===== src/rtl/spi_slave_pkg.sv =====
// Shared constants and FSM encoding for the SPI mode-0 slave.
package spi_slave_pkg;

  // SPI mode 0: clock idles low, data sampled on the rising edge
  localparam logic CPOL = 1'b0;
  localparam logic CPHA = 1'b0;

  // Default shift width
  localparam int DATA_W_DEF = 8;

  // Flip-flops in each pin synchronizer, before the edge-detect delay register
  localparam int SYNC_STAGES = 2;

  // Slave FSM states
  typedef enum logic [1:0] {
    ST_IDLE   = 2'd0,
    ST_SHIFT  = 2'd1,
    ST_RELOAD = 2'd2
  } state_t;

endpackage


===== src/rtl/spi_sync_edge.sv =====
// One-bit pin synchronizer with a trailing delay register for edge detection.
// The level is the last synchronizer stage; rise/fall compare it against the
// delay register, so any action registered on them lands on the 3rd clk edge
// after the pin changes.
module spi_sync_edge
  import spi_slave_pkg::*;
#(
  parameter logic RST_VAL = 1'b0
) (
  input  logic clk,
  input  logic rst,
  input  logic din,
  output logic level,
  output logic rise,
  output logic fall
);

  logic [SYNC_STAGES-1:0] sync_reg;
  logic                   dly_reg;

  // Synchronizer chain plus delay stage, reset to the pin's idle level
  always_ff @(posedge clk or negedge rst) begin
    if (!rst) begin
      sync_reg <= {SYNC_STAGES{RST_VAL}};
      dly_reg  <= RST_VAL;
    end else begin
      sync_reg <= {sync_reg[SYNC_STAGES-2:0], din};
      dly_reg  <= sync_reg[SYNC_STAGES-1];
    end
  end

  assign level = sync_reg[SYNC_STAGES-1];
  assign rise  = level & ~dly_reg;
  assign fall  = ~level & dly_reg;

endmodule


===== src/rtl/spi_slave.sv =====
// SPI mode-0 slave, MSB first, full duplex with a one-deep TX buffer.
// All pins are oversampled in the clk domain; f_sck must stay <= f_clk/8.
module spi_slave
  import spi_slave_pkg::*;
#(
  parameter int                DATA_W  = DATA_W_DEF,
  parameter logic [DATA_W-1:0] IDLE_TX = '0
) (
  input  logic              clk,
  input  logic              rst,
  input  logic              ss_n,
  input  logic              sck,
  input  logic              mosi,
  output logic              miso,
  input  logic [DATA_W-1:0] data_in,
  input  logic              load,
  output logic              tx_empty,
  output logic [DATA_W-1:0] data_out,
  output logic              new_data,
  output logic              busy
);

  localparam int              CNT_W    = $clog2(DATA_W);
  localparam logic [CNT_W-1:0] LAST_BIT = CNT_W'(DATA_W - 1);

  logic ss_level, ss_rise, ss_fall;
  logic sck_level, sck_rise, sck_fall;
  logic mosi_level, mosi_rise, mosi_fall;

  // Only the mosi level is used; its edges have no meaning on their own
  logic unused_sync;
  assign unused_sync = ^{sck_level, mosi_rise, mosi_fall};

  spi_sync_edge #(.RST_VAL(1'b1)) u_sync_ss (
    .clk(clk), .rst(rst), .din(ss_n),
    .level(ss_level), .rise(ss_rise), .fall(ss_fall)
  );

  spi_sync_edge #(.RST_VAL(1'b0)) u_sync_sck (
    .clk(clk), .rst(rst), .din(sck),
    .level(sck_level), .rise(sck_rise), .fall(sck_fall)
  );

  spi_sync_edge #(.RST_VAL(1'b0)) u_sync_mosi (
    .clk(clk), .rst(rst), .din(mosi),
    .level(mosi_level), .rise(mosi_rise), .fall(mosi_fall)
  );

  state_t              state_reg, state_next;
  logic [DATA_W-1:0]   shift_reg, shift_next;
  logic [CNT_W-1:0]    cnt_reg, cnt_next;
  logic                miso_reg, miso_next;
  logic [DATA_W-1:0]   data_out_reg, data_out_next;
  logic                new_data_reg, new_data_next;
  logic [DATA_W-1:0]   tx_buf_reg, tx_buf_next;
  logic                tx_empty_reg, tx_empty_next;
  logic                busy_reg, busy_next;

  // Byte handed to the shifter at a transfer: buffered data, or filler on underrun
  logic [DATA_W-1:0]   tx_src;
  logic                take_tx;
  assign tx_src = tx_empty_reg ? IDLE_TX : tx_buf_reg;

  // State and datapath registers
  always_ff @(posedge clk or negedge rst) begin
    if (!rst) begin
      state_reg    <= ST_IDLE;
      shift_reg    <= '0;
      cnt_reg      <= '0;
      miso_reg     <= 1'b0;
      data_out_reg <= '0;
      new_data_reg <= 1'b0;
      tx_buf_reg   <= IDLE_TX;
      tx_empty_reg <= 1'b1;
      busy_reg     <= 1'b0;
    end else begin
      state_reg    <= state_next;
      shift_reg    <= shift_next;
      cnt_reg      <= cnt_next;
      miso_reg     <= miso_next;
      data_out_reg <= data_out_next;
      new_data_reg <= new_data_next;
      tx_buf_reg   <= tx_buf_next;
      tx_empty_reg <= tx_empty_next;
      busy_reg     <= busy_next;
    end
  end

  // Next-state and datapath decode
  always_comb begin
    state_next    = state_reg;
    shift_next    = shift_reg;
    cnt_next      = cnt_reg;
    miso_next     = miso_reg;
    data_out_next = data_out_reg;
    new_data_next = 1'b0;
    busy_next     = ~ss_level;
    take_tx       = 1'b0;

    unique case (state_reg)
      ST_IDLE: begin
        miso_next = 1'b0;
        cnt_next  = '0;
        if (ss_fall) begin
          shift_next = tx_src;
          take_tx    = 1'b1;
          miso_next  = tx_src[DATA_W-1];
          state_next = ST_SHIFT;
        end
      end

      ST_SHIFT: begin
        if (ss_rise) begin
          // Deselect mid-byte: drop the partial byte, no completion pulse
          cnt_next   = '0;
          miso_next  = 1'b0;
          state_next = ST_IDLE;
        end else if (sck_rise) begin
          shift_next = {shift_reg[DATA_W-2:0], mosi_level};
          cnt_next   = cnt_reg + 1'b1;
          if (cnt_reg == LAST_BIT) begin
            cnt_next      = '0;
            data_out_next = {shift_reg[DATA_W-2:0], mosi_level};
            new_data_next = 1'b1;
            state_next    = ST_RELOAD;
          end
        end else if (sck_fall) begin
          miso_next = shift_reg[DATA_W-1];
        end
      end

      ST_RELOAD: begin
        if (ss_rise) begin
          miso_next  = 1'b0;
          state_next = ST_IDLE;
        end else if (sck_fall) begin
          shift_next = tx_src;
          take_tx    = 1'b1;
          miso_next  = tx_src[DATA_W-1];
          state_next = ST_SHIFT;
        end
      end

      default: begin
        state_next = ST_IDLE;
      end
    endcase

    // A load always wins the buffer, even on the cycle the old byte is taken
    tx_buf_next   = tx_buf_reg;
    tx_empty_next = tx_empty_reg;
    if (load) begin
      tx_buf_next   = data_in;
      tx_empty_next = 1'b0;
    end else if (take_tx) begin
      tx_empty_next = 1'b1;
    end
  end

  assign miso     = miso_reg;
  assign data_out = data_out_reg;
  assign new_data = new_data_reg;
  assign tx_empty = tx_empty_reg;
  assign busy     = busy_reg;

endmodule


===== config.mk =====
export PLATFORM = ihp-sg13g2
export DESIGN_NAME = spi_slave
export DESIGN_NICKNAME = d
export VERILOG_FILES = /design/src/rtl/spi_slave_pkg.sv /design/src/rtl/spi_sync_edge.sv /design/src/rtl/spi_slave.sv
export SDC_FILE = /design/constraint.sdc
export NUM_CORES = 1
export LEC_CHECK = 0
export BUFFER_PORTS_ARGS = -buffer_cell sg13g2_buf_1
export CORE_MARGIN = 25
export CORE_UTILIZATION = 40
export DETAILED_ROUTE_END_ITERATION = 16
export PLACE_DENSITY_LB_ADDON = 0.15
export SYNTH_ARGS = -nofsm -noshare
export SYNTH_HDL_FRONTEND = slang
export SYNTH_SLANG_ARGS = --single-unit

===== constraint.sdc =====
create_clock -name clk -period 0.9 [get_ports clk]
set_input_delay 0.045 -clock clk [delete_from_list [all_inputs] [get_ports clk]]
set_output_delay 0.045 -clock clk [all_outputs]
set_load 0.02 [all_outputs]

==> results of run 1 <==
## layer usage
metal,global-route usage,vias up
Metal3,0.06890,10
Metal5,0,-
Metal2,0.08965,516
Metal1,-,706
Metal4,0,0
## area by class of cell
cell class,instances,area share
sequential,41,0.4916
inverter,12,0.01593
clock inverter,7,0.009292
timing repair buffer,77,0.1858
multi-input combinational,86,0.2655
clock buffer,9,0.03186
## final timing paths
kind | depth (start not counted) | to | slack, ns
setup reg to reg | 5 | shift_reg[7] | -0.04
hold reg to reg | 0 | u_sync_mosi.sync_reg[1] | 0.20
min in group asynchronous | 1 | tx_buf_reg[2] | 0.13
hold / removal | 2 | tx_buf_reg[2] | 0.03
setup / recovery | 5 | shift_reg[7] | -0.04
max in group asynchronous | 2 | shift_reg[5] | 0.48
## cell families after synthesis
family | Yosys count | synth area share
flops | 41 | 0.6262
simple gates | 37 | 0.1086
mux | 25 | 0.1420
compound gates | 24 | 0.08085
buf+inv | 18 | 0.04242
## timing repair
item                                    in CTS  in global routing
gates resized for setup                      2                  7
hold buffers                                 6                  3
endpoints found under the setup margin      20                 21
endpoints found under the hold margin        6                  3
setup buffers                                3                  4
pin swaps                                    1                  7
## layout by cell type, fill, tap and decap left out, drive strengths merged, types with 6 or more instances in the layout
| master | instances |
|---|---|
| a21o | 7 |
| buf | 77 |
| dfrbpq | 41 |
| dlygate4sd3 | 9 |
| inv | 19 |
| mux2 | 25 |
| nand3 | 9 |
| nor2 | 6 |
| o21ai | 10 |
## where the power goes
part | internal [uW] | total (uW) | switching (uW)
clock | 390 | 791 | 401
combinational | 332 | 572 | 240
sequential | 2770 | 2880 | 110
total | 3490 | 4240 | 751
## worst reg2reg max path, stage by stage (launching register included)
cell	delay [ns]
dfrbpq_2	0.21
nor2b_2	0.12
a22oi_1	0.08
o21ai_1	0.14
buf_8	0.12
mux2_1	0.16
## through the flow
step	cell area, um2	power, uW	setup WS [ns]	utilization	cells
finish	4101	4241	-0.04450	0.5311	232
global placement	3694	3414	-0.03405	0.4785	201
detailed placement	3694	3430	-0.04531	0.4785	201
floorplan	3215	3210	-0.04184	-	145
global route	4101	4440	-0.09162	0.5311	232
CTS	3988	4245	-0.05781	0.5166	226
==> impl_metrics.py, run 1 <==
metrics = {
    "timing": {
        "setup_tns_ns": -0.3830,
        "skew_ns": 0.004471,
        "worst_pin_slew_ns": 0.2212,
        "rsz0062_at_grt": "true",
        "finalCritPeriodShare": 1.049,
        "drv_fanout": 0,
        "hold_slack_ns": 0.02706,
        "setup_slack_ns": -0.04450,
        "hold_violations": 0,
        "fmax_mhz": 1059,
        "slew_headroom": 0.9118,
        "setup_viol": 18,
        "finalCriticalPeriod_ns": 0.9445,
        "slew_violations": 0,
    },
    "global_route": {
        "grt_max_degree": 9,
        "grt_pass1_wl_um": 8294,
        "grt_use_total": 0.03912,
        "antenna_found_initial": 0,
        "grt_overflow": 0,
        "grt_pass1_vias": 1347,
    },
    "floorplanning": {
        "dieHeight_um": 139.6,
        "rows": 23,
        "well_tap_count": 0,
        "core_um2": 7720,
        "io_pins": 26,
        "initial_core_util": 0.4155,
        "die_x_um": 139.6,
        "die_area_um2": 19470,
    },
    "finish": {
        "fillers": 438,
        "fin_nets": 241,
        "drive_above_1_share": 0.1552,
        "multiInputGateArea_um2": 1089,
        "diodes": 0,
        "seqCellArea_um2": 2016,
        "area_growth_pct": 27.83,
    },
    "setup_path": {
        "endpoint_kind": "register",
        "cp.required_ns": 1.00,
        "cpMaxStageDelayCell": "dfrbpq_2",
        "setup.worst_path.start": "state_reg[0]",
        "r2r_start": "state_reg[0]",
        "slowest_delay_ns": 0.21,
        "cp.arrival_ns": 1.05,
        "crit_path_max_fanout": 8,
        "start_kind": "register",
        "path_cells": "nor2b_2 -> a22oi_1 -> o21ai_1 -> buf_8 -> mux2_1",
        "path_delay_family": "compound AO/OA/AOI/OAI gates",
        "criticalPathCategory": "register to register",
        "path_buf_inv": 1,
    },
    "synthesis": {
        "netlist_area_um2": 3208,
        "synth_top_cells_by_area": "dfrbpq_1 (63%), mux2_1 (14%), o21ai_1 (2.8%)",
        "netlist.area_leader.share": 0.6262,
        "synth_most_common_cell": "dfrbpq_1",
        "ys_types": 25,
        "yosys.area.top_type": "dfrbpq_1",
        "ys_seq_elements": 41,
        "seq_area_frac_synth": 0.6262,
        "ys.flop_type": "dfrbpq_1",
        "yosysWarnings": 1,
        "synthCells": 145,
        "syn_area_per_cell_um2": 22.12,
        "ys_top_cells_by_count": "dfrbpq_1 (41), mux2_1 (24), inv_1 (12), o21ai_1 (10), nand3_1 (9)",
        "synth_fp_nets": 159,
    },
    "min_path": {
        "hp-class": "input port to register",
        "hp-start": "data_in[2]",
    },
    "routing": {
        "viasPerCell": 5.310,
        "finalWirelength_um": 5175,
        "wl_per_cell_um": 22.31,
        "dr.first_iter.drc_count": 47,
        "antenna_left": 0,
        "drcViolationCount": 0,
        "firstDrtPassIters": 3,
        "wl_metal3_um": 2422,
        "num_vias": 1232,
        "metal2_length_um": 2707,
        "top_layer": "Metal4",
        "wl_metal4_um": 45,
    },
    "flow_run": {
        "cap_violations": 0,
    },
    "pwr": {
        "ir_drop_mv": 7.761,
        "p_leak_uw": 0.2495,
        "power.density_nw_per_um2": 1034,
    },
    "clock_tree": {
        "cts_root_buf": "buf_4",
        "clk_pin_slew_ns": 0.04,
        "cts_buffer_depth": 2,
        "insertion_delay_ns": 0.22,
        "tritoncts": "built",
        "cts-buffers-inserted": 9,
        "clkSinkCount": 41,
        "cts_max_level": 3,
    },
    "placement": {
        "dp_hpwl_um": 4068,
        "place.gp.congestion": 0.4901,
        "port_buffers": 25,
    },
    "outcome": {
        "status": "finished, violations left",
        "violations": "negative setup slack",
    },
}
No activity file was read; power rests on OpenSTA's default activity.
==> run 2, diff against run 1 <==
==> constraint.sdc (replaced) <==
create_clock -name clk -period 0.8 [get_ports clk]
set_input_delay 0.04 -clock clk [delete_from_list [all_inputs] [get_ports clk]]
set_output_delay 0.04 -clock clk [all_outputs]
set_load 0.02 [all_outputs]
==> impl_metrics.py, run 2 (synthesis results as in run 1) <==
metrics = {
    "placement": {
        "placedCellCount": 204,
        "port_buffers": 25,
        "dp_hpwl_um": 4073,
        "dp_slack_ns": -0.1637,
        "place.gp.congestion": 0.4833,
    },
    "floorplanning": {
        "io_pins": 26,
        "core_um2": 7720,
        "initial_core_util": 0.4155,
        "well_tap_count": 0,
        "dieHeight_um": 139.6,
        "die_x_um": 139.6,
        "die_area_um2": 19470,
        "rows": 23,
    },
    "timing": {
        "hold_violations": 0,
        "fmax_mhz": 1060,
        "slew_headroom": 0.9341,
        "setup_slack_ns": -0.1438,
        "finalCriticalPeriod_ns": 0.9438,
        "drv_fanout": 0,
        "finalCritPeriodShare": 1.180,
        "slew_violations": 0,
        "hold_slack_ns": 0.1028,
        "rsz0062_at_grt": "true",
        "skew_ns": 0.001488,
        "setup_viol": 23,
        "worst_pin_slew_ns": 0.1651,
        "setup_tns_ns": -2.555,
    },
    "setup_path": {
        "cp.arrival_ns": 1.06,
        "start_kind": "register",
        "endpoint_kind": "register",
        "crit_path_max_fanout": 8,
        "cp.required_ns": 0.91,
        "rr_worst_depth": 5,
        "criticalPathCategory": "register to register",
    },
    "finish": {
        "layout_commonest_cell": "buf_1",
        "final_cell_mix": "buf_1 (54), dfrbpq_1 (37), mux2_1 (24)",
        "fillers": 430,
        "fin_cells": 239,
        "area_growth_pct": 29.98,
        "fin_nets": 248,
        "drive_above_1_share": 0.1799,
        "diodes": 0,
    },
    "routing": {
        "wl_per_cell_um": 21.89,
        "viasPerCell": 5.381,
        "finalWirelength_um": 5232,
        "dr.first_iter.drc_count": 62,
        "drcViolationCount": 0,
        "num_vias": 1286,
        "firstDrtPassIters": 4,
        "antenna_left": 0,
    },
    "min_path": {
        "min_path_cells": 2,
        "hp-class": "input port to register",
    },
    "global_route": {
        "grt_pass1_vias": 1412,
        "grt_max_degree": 9,
        "antenna_found_initial": 0,
        "grt_use_total": 0.04116,
        "grt_overflow": 0,
        "grt_pass1_wl_um": 8726,
    },
    "pwr": {
        "ir_drop_mv": 8.309,
        "power.density_nw_per_um2": 1143,
        "p_leak_uw": 0.2465,
    },
    "clock_tree": {
        "cts_buffer_depth": 2,
        "clk_pin_slew_ns": 0.04,
        "cts-buffers-inserted": 9,
        "cts_root_buf": "buf_4",
        "cts_max_level": 3,
        "tritoncts": "built",
        "insertion_delay_ns": 0.23,
        "clkSinkCount": 41,
    },
    "outcome": {
        "status": "finished, violations left",
        "violations": "negative setup slack",
    },
    "flow_run": {
        "cap_violations": 0,
    },
}
==> run 2: metrics by stage <==
step	utilization	area, um2	total power, uW
after floorplan	-	3288	3664
after global placement	0.4832	3730	3840
after detailed placement	0.4832	3730	3861
after CTS	0.5363	4140	4804
after global routing	0.5401	4169	4994
final	0.5401	4169	4764
==> run 2: worst paths after layout <==
kind | to | start | slack, ns
max in group asynchronous | tx_empty | rst | 0.44
min reg2reg | u_sync_mosi.sync_reg[1] | u_sync_mosi.sync_reg[0] | 0.20
min | tx_buf_reg[0] | load | 0.10
min in group asynchronous | u_sync_mosi.sync_reg[1] | rst | 0.11
max reg2reg | shift_reg[1] | state_reg[0] | -0.14
max | shift_reg[1] | state_reg[0] | -0.14
==> run 2: layout make-up <==
class	count	area, um2	area share
clock buffers	9	130.6	0.03133
clock inverters	7	38.10	0.009138
inverters	12	65.32	0.01567
multi-input cells	86	1101	0.2641
flip-flops and latches	41	2016	0.4835
repair buffers	84	818.3	0.1963
==> run 2: routing by layer <==
metal,vias to the layer above,wire length [um],part of all wire,GRT usage
Metal1,720,-,-,-
Metal2,545,2669,0.51,0.1011
Metal3,21,2445,0.47,0.06620
Metal4,0,117,0.022,0.001404
Metal5,-,0,0,0
==> run 2: timing repair <==
action | 4_1_cts | 5_1_grt
setup buffers | 8 | 2
endpoints found under the setup margin | 24 | 25
resized for setup | 9 | 4
endpoints found under the hold margin | 10 | 1
pin swaps | 8 | 6
hold buffers | 10 | 1
==> run 2: critical path, stage by stage (launching register included) <==
cell and delay (ns):
dfrbpq_2 0.20, nor2b_2 0.11, a22oi_1 0.07, o21ai_1 0.15, buf_8 0.13, mux2_1 0.16
==> run 2: where the power goes <==
group	switching, uW	internal (uW)
clock network	456	439
logic	270	366
registers	121	3110
total	846	3920
==> run 3, diff against run 2 <==
--- a/config.mk
+++ b/config.mk
@@ -6,6 +6,8 @@
 export NUM_CORES = 1
 export LEC_CHECK = 0
 export BUFFER_PORTS_ARGS = -buffer_cell sg13g2_buf_1
+export CELL_PAD_IN_SITES_DETAIL_PLACEMENT = 0
+export CELL_PAD_IN_SITES_GLOBAL_PLACEMENT = 1
 export CORE_MARGIN = 25
 export CORE_UTILIZATION = 40
 export DETAILED_ROUTE_END_ITERATION = 16
==> impl_metrics.py, run 3 (synthesis results as in run 1) <==
metrics = {
    "clock_tree": {
        "clkSinkCount": 41,
        "cts_max_level": 3,
        "cts_buffer_depth": 2,
        "cts_root_buf": "buf_4",
        "tritoncts": "built",
        "insertion_delay_ns": 0.22,
        "cts-buffers-inserted": 9,
        "clk_pin_slew_ns": 0.04,
    },
    "finish": {
        "fillers": 426,
        "drive_above_1_share": 0.1597,
        "area_growth_pct": 28.96,
        "layout_commonest_cell": "buf_1",
        "fin_cells": 238,
        "seqCellArea_um2": 2014,
        "final_area_um2": 4137,
        "utilization": 0.5358,
        "diodes": 0,
        "fin_nets": 247,
        "final_cell_mix": "buf_1 (61), dfrbpq_1 (38), mux2_1 (24)",
        "multiInputGateArea_um2": 1109,
    },
    "floorplanning": {
        "core_um2": 7720,
        "io_pins": 26,
        "die_area_um2": 19470,
        "rows": 23,
        "initial_core_util": 0.4155,
        "die_x_um": 139.6,
        "well_tap_count": 0,
        "dieHeight_um": 139.6,
    },
    "timing": {
        "finalCriticalPeriod_ns": 0.9603,
        "skew_ns": 0.004525,
        "worst_pin_slew_ns": 0.2321,
        "slew_violations": 0,
        "drv_fanout": 0,
        "fmax_mhz": 1041,
        "setup_viol": 23,
        "hold_violations": 0,
        "rsz0062_at_grt": "true",
        "finalCritPeriodShare": 1.200,
        "slew_headroom": 0.9074,
        "setup_slack_ns": -0.1603,
    },
    "placement": {
        "placedCellCount": 207,
        "port_buffers": 25,
        "dp_hpwl_um": 4055,
        "place.gp.congestion": 0.4850,
        "dp_slack_ns": -0.1612,
        "dpl_cell_area_um2": 3730,
    },
    "global_route": {
        "grt_pass1_wl_um": 8388,
        "grt_overflow": 0,
        "grt_pass1_vias": 1401,
        "antenna_found_initial": 0,
        "grt_use_total": 0.03912,
        "grt_max_degree": 9,
    },
    "setup_path": {
        "crit_path_max_fanout": 8,
        "start_kind": "register",
        "slowest_delay_ns": 0.21,
        "endpoint_kind": "register",
        "reg2reg_slack_ns": -0.16,
        "criticalPathCategory": "register to register",
        "cp.arrival_ns": 1.07,
        "cp.required_ns": 0.91,
        "cpMaxStageDelayCell": "dfrbpq_2",
        "path_cells": "nor2b_2 -> a22oi_1 -> o21ai_1 -> buf_8 -> mux2_1",
    },
    "routing": {
        "wl_metal3_um": 2512,
        "firstDrtPassIters": 4,
        "viasPerCell": 5.239,
        "num_vias": 1247,
        "drcViolationCount": 0,
        "metal2_length_um": 2541,
        "finalWirelength_um": 5060,
        "wl_per_cell_um": 21.26,
        "dr.first_iter.drc_count": 53,
        "antenna_left": 0,
        "top_layer": "Metal4",
        "wl_metal4_um": 7,
    },
    "pwr": {
        "p_total_uw": 4749,
        "p_leak_uw": 0.2490,
        "power.density_nw_per_um2": 1148,
        "ir_drop_mv": 8.962,
    },
    "min_path": {
        "hp-class": "input port to register",
    },
    "outcome": {
        "status": "finished, violations left",
        "violations": "negative setup slack",
    },
    "flow_run": {
        "cap_violations": 0,
    },
}
## run 3: changes by cell type in the layout (fill, tap and decap cells not counted), sizes merged
cell / delta
dlygate4sd3: -2
buf: +1
## run 3: report_power, final
part           switching [uW]  total [uW]  internal [uW]
Clock                     453         892            439
Sequential                124        3240           3110
Combinational             265         621            356
Total                     842        4750           3910
## run 3: timing repair
item | CTS | global route
setup endpoints to repair | 25 | 25
hold buffers | 7 | 2
hold endpoints to repair | 7 | 2
pin swaps | 2 | 6
gates resized for setup | 9 | 4
setup buffers | 7 | 1
## run 3: layout make-up
class                      count  area share
sequential                    41      0.4868
multi-input combinational     86      0.2680
timing repair buffer          83      0.1886
clock buffer                   9     0.03158
inverter                      12     0.01579
clock inverter                 7    0.009211
## run 3: worst paths after layout
| kind | from | end | cells past startpoint |
|---|---|---|---|
| setup / recovery | state_reg[0] | shift_reg[7] | 5 |
| hold / removal | data_in[0] | tx_buf_reg[0] | 2 |
| setup reg to reg | state_reg[0] | shift_reg[7] | 5 |
| hold reg to reg | u_sync_mosi.sync_reg[0] | u_sync_mosi.sync_reg[1] | 0 |
| max in group asynchronous | rst | cnt_reg[1] | 2 |
| min in group asynchronous | rst | tx_buf_reg[0] | 2 |
## run 3: worst max-delay path, delay by kind of cell (launching register included)
family / cells / cell delay (ns)
AO/OA/AOI/OAI: 2 / 0.24
buffers and inverters: 1 / 0.13
flip-flops: 1 / 0.21
multiplexers: 1 / 0.16
AND/OR/NAND/NOR: 1 / 0.11
## run 3: metal layers
metal / GRT usage / up-vias
Metal1: - / 722
Metal2: 0.09106 / 521
Metal3: 0.06782 / 4
Metal4: 0 / 0
Metal5: 0 / -
## run 3: metrics by stage
step | hold WS [ns] | setup TNS (ns)
6_report | 0.01277 | -2.726
5_1_grt | 0.001335 | -4.431
4_1_cts | 0.001224 | -2.750
3_5_place_dp | 0.1241 | -2.635
3_3_place_gp | 0.1253 | -2.263
2_1_floorplan | 0.07223 | -2.009
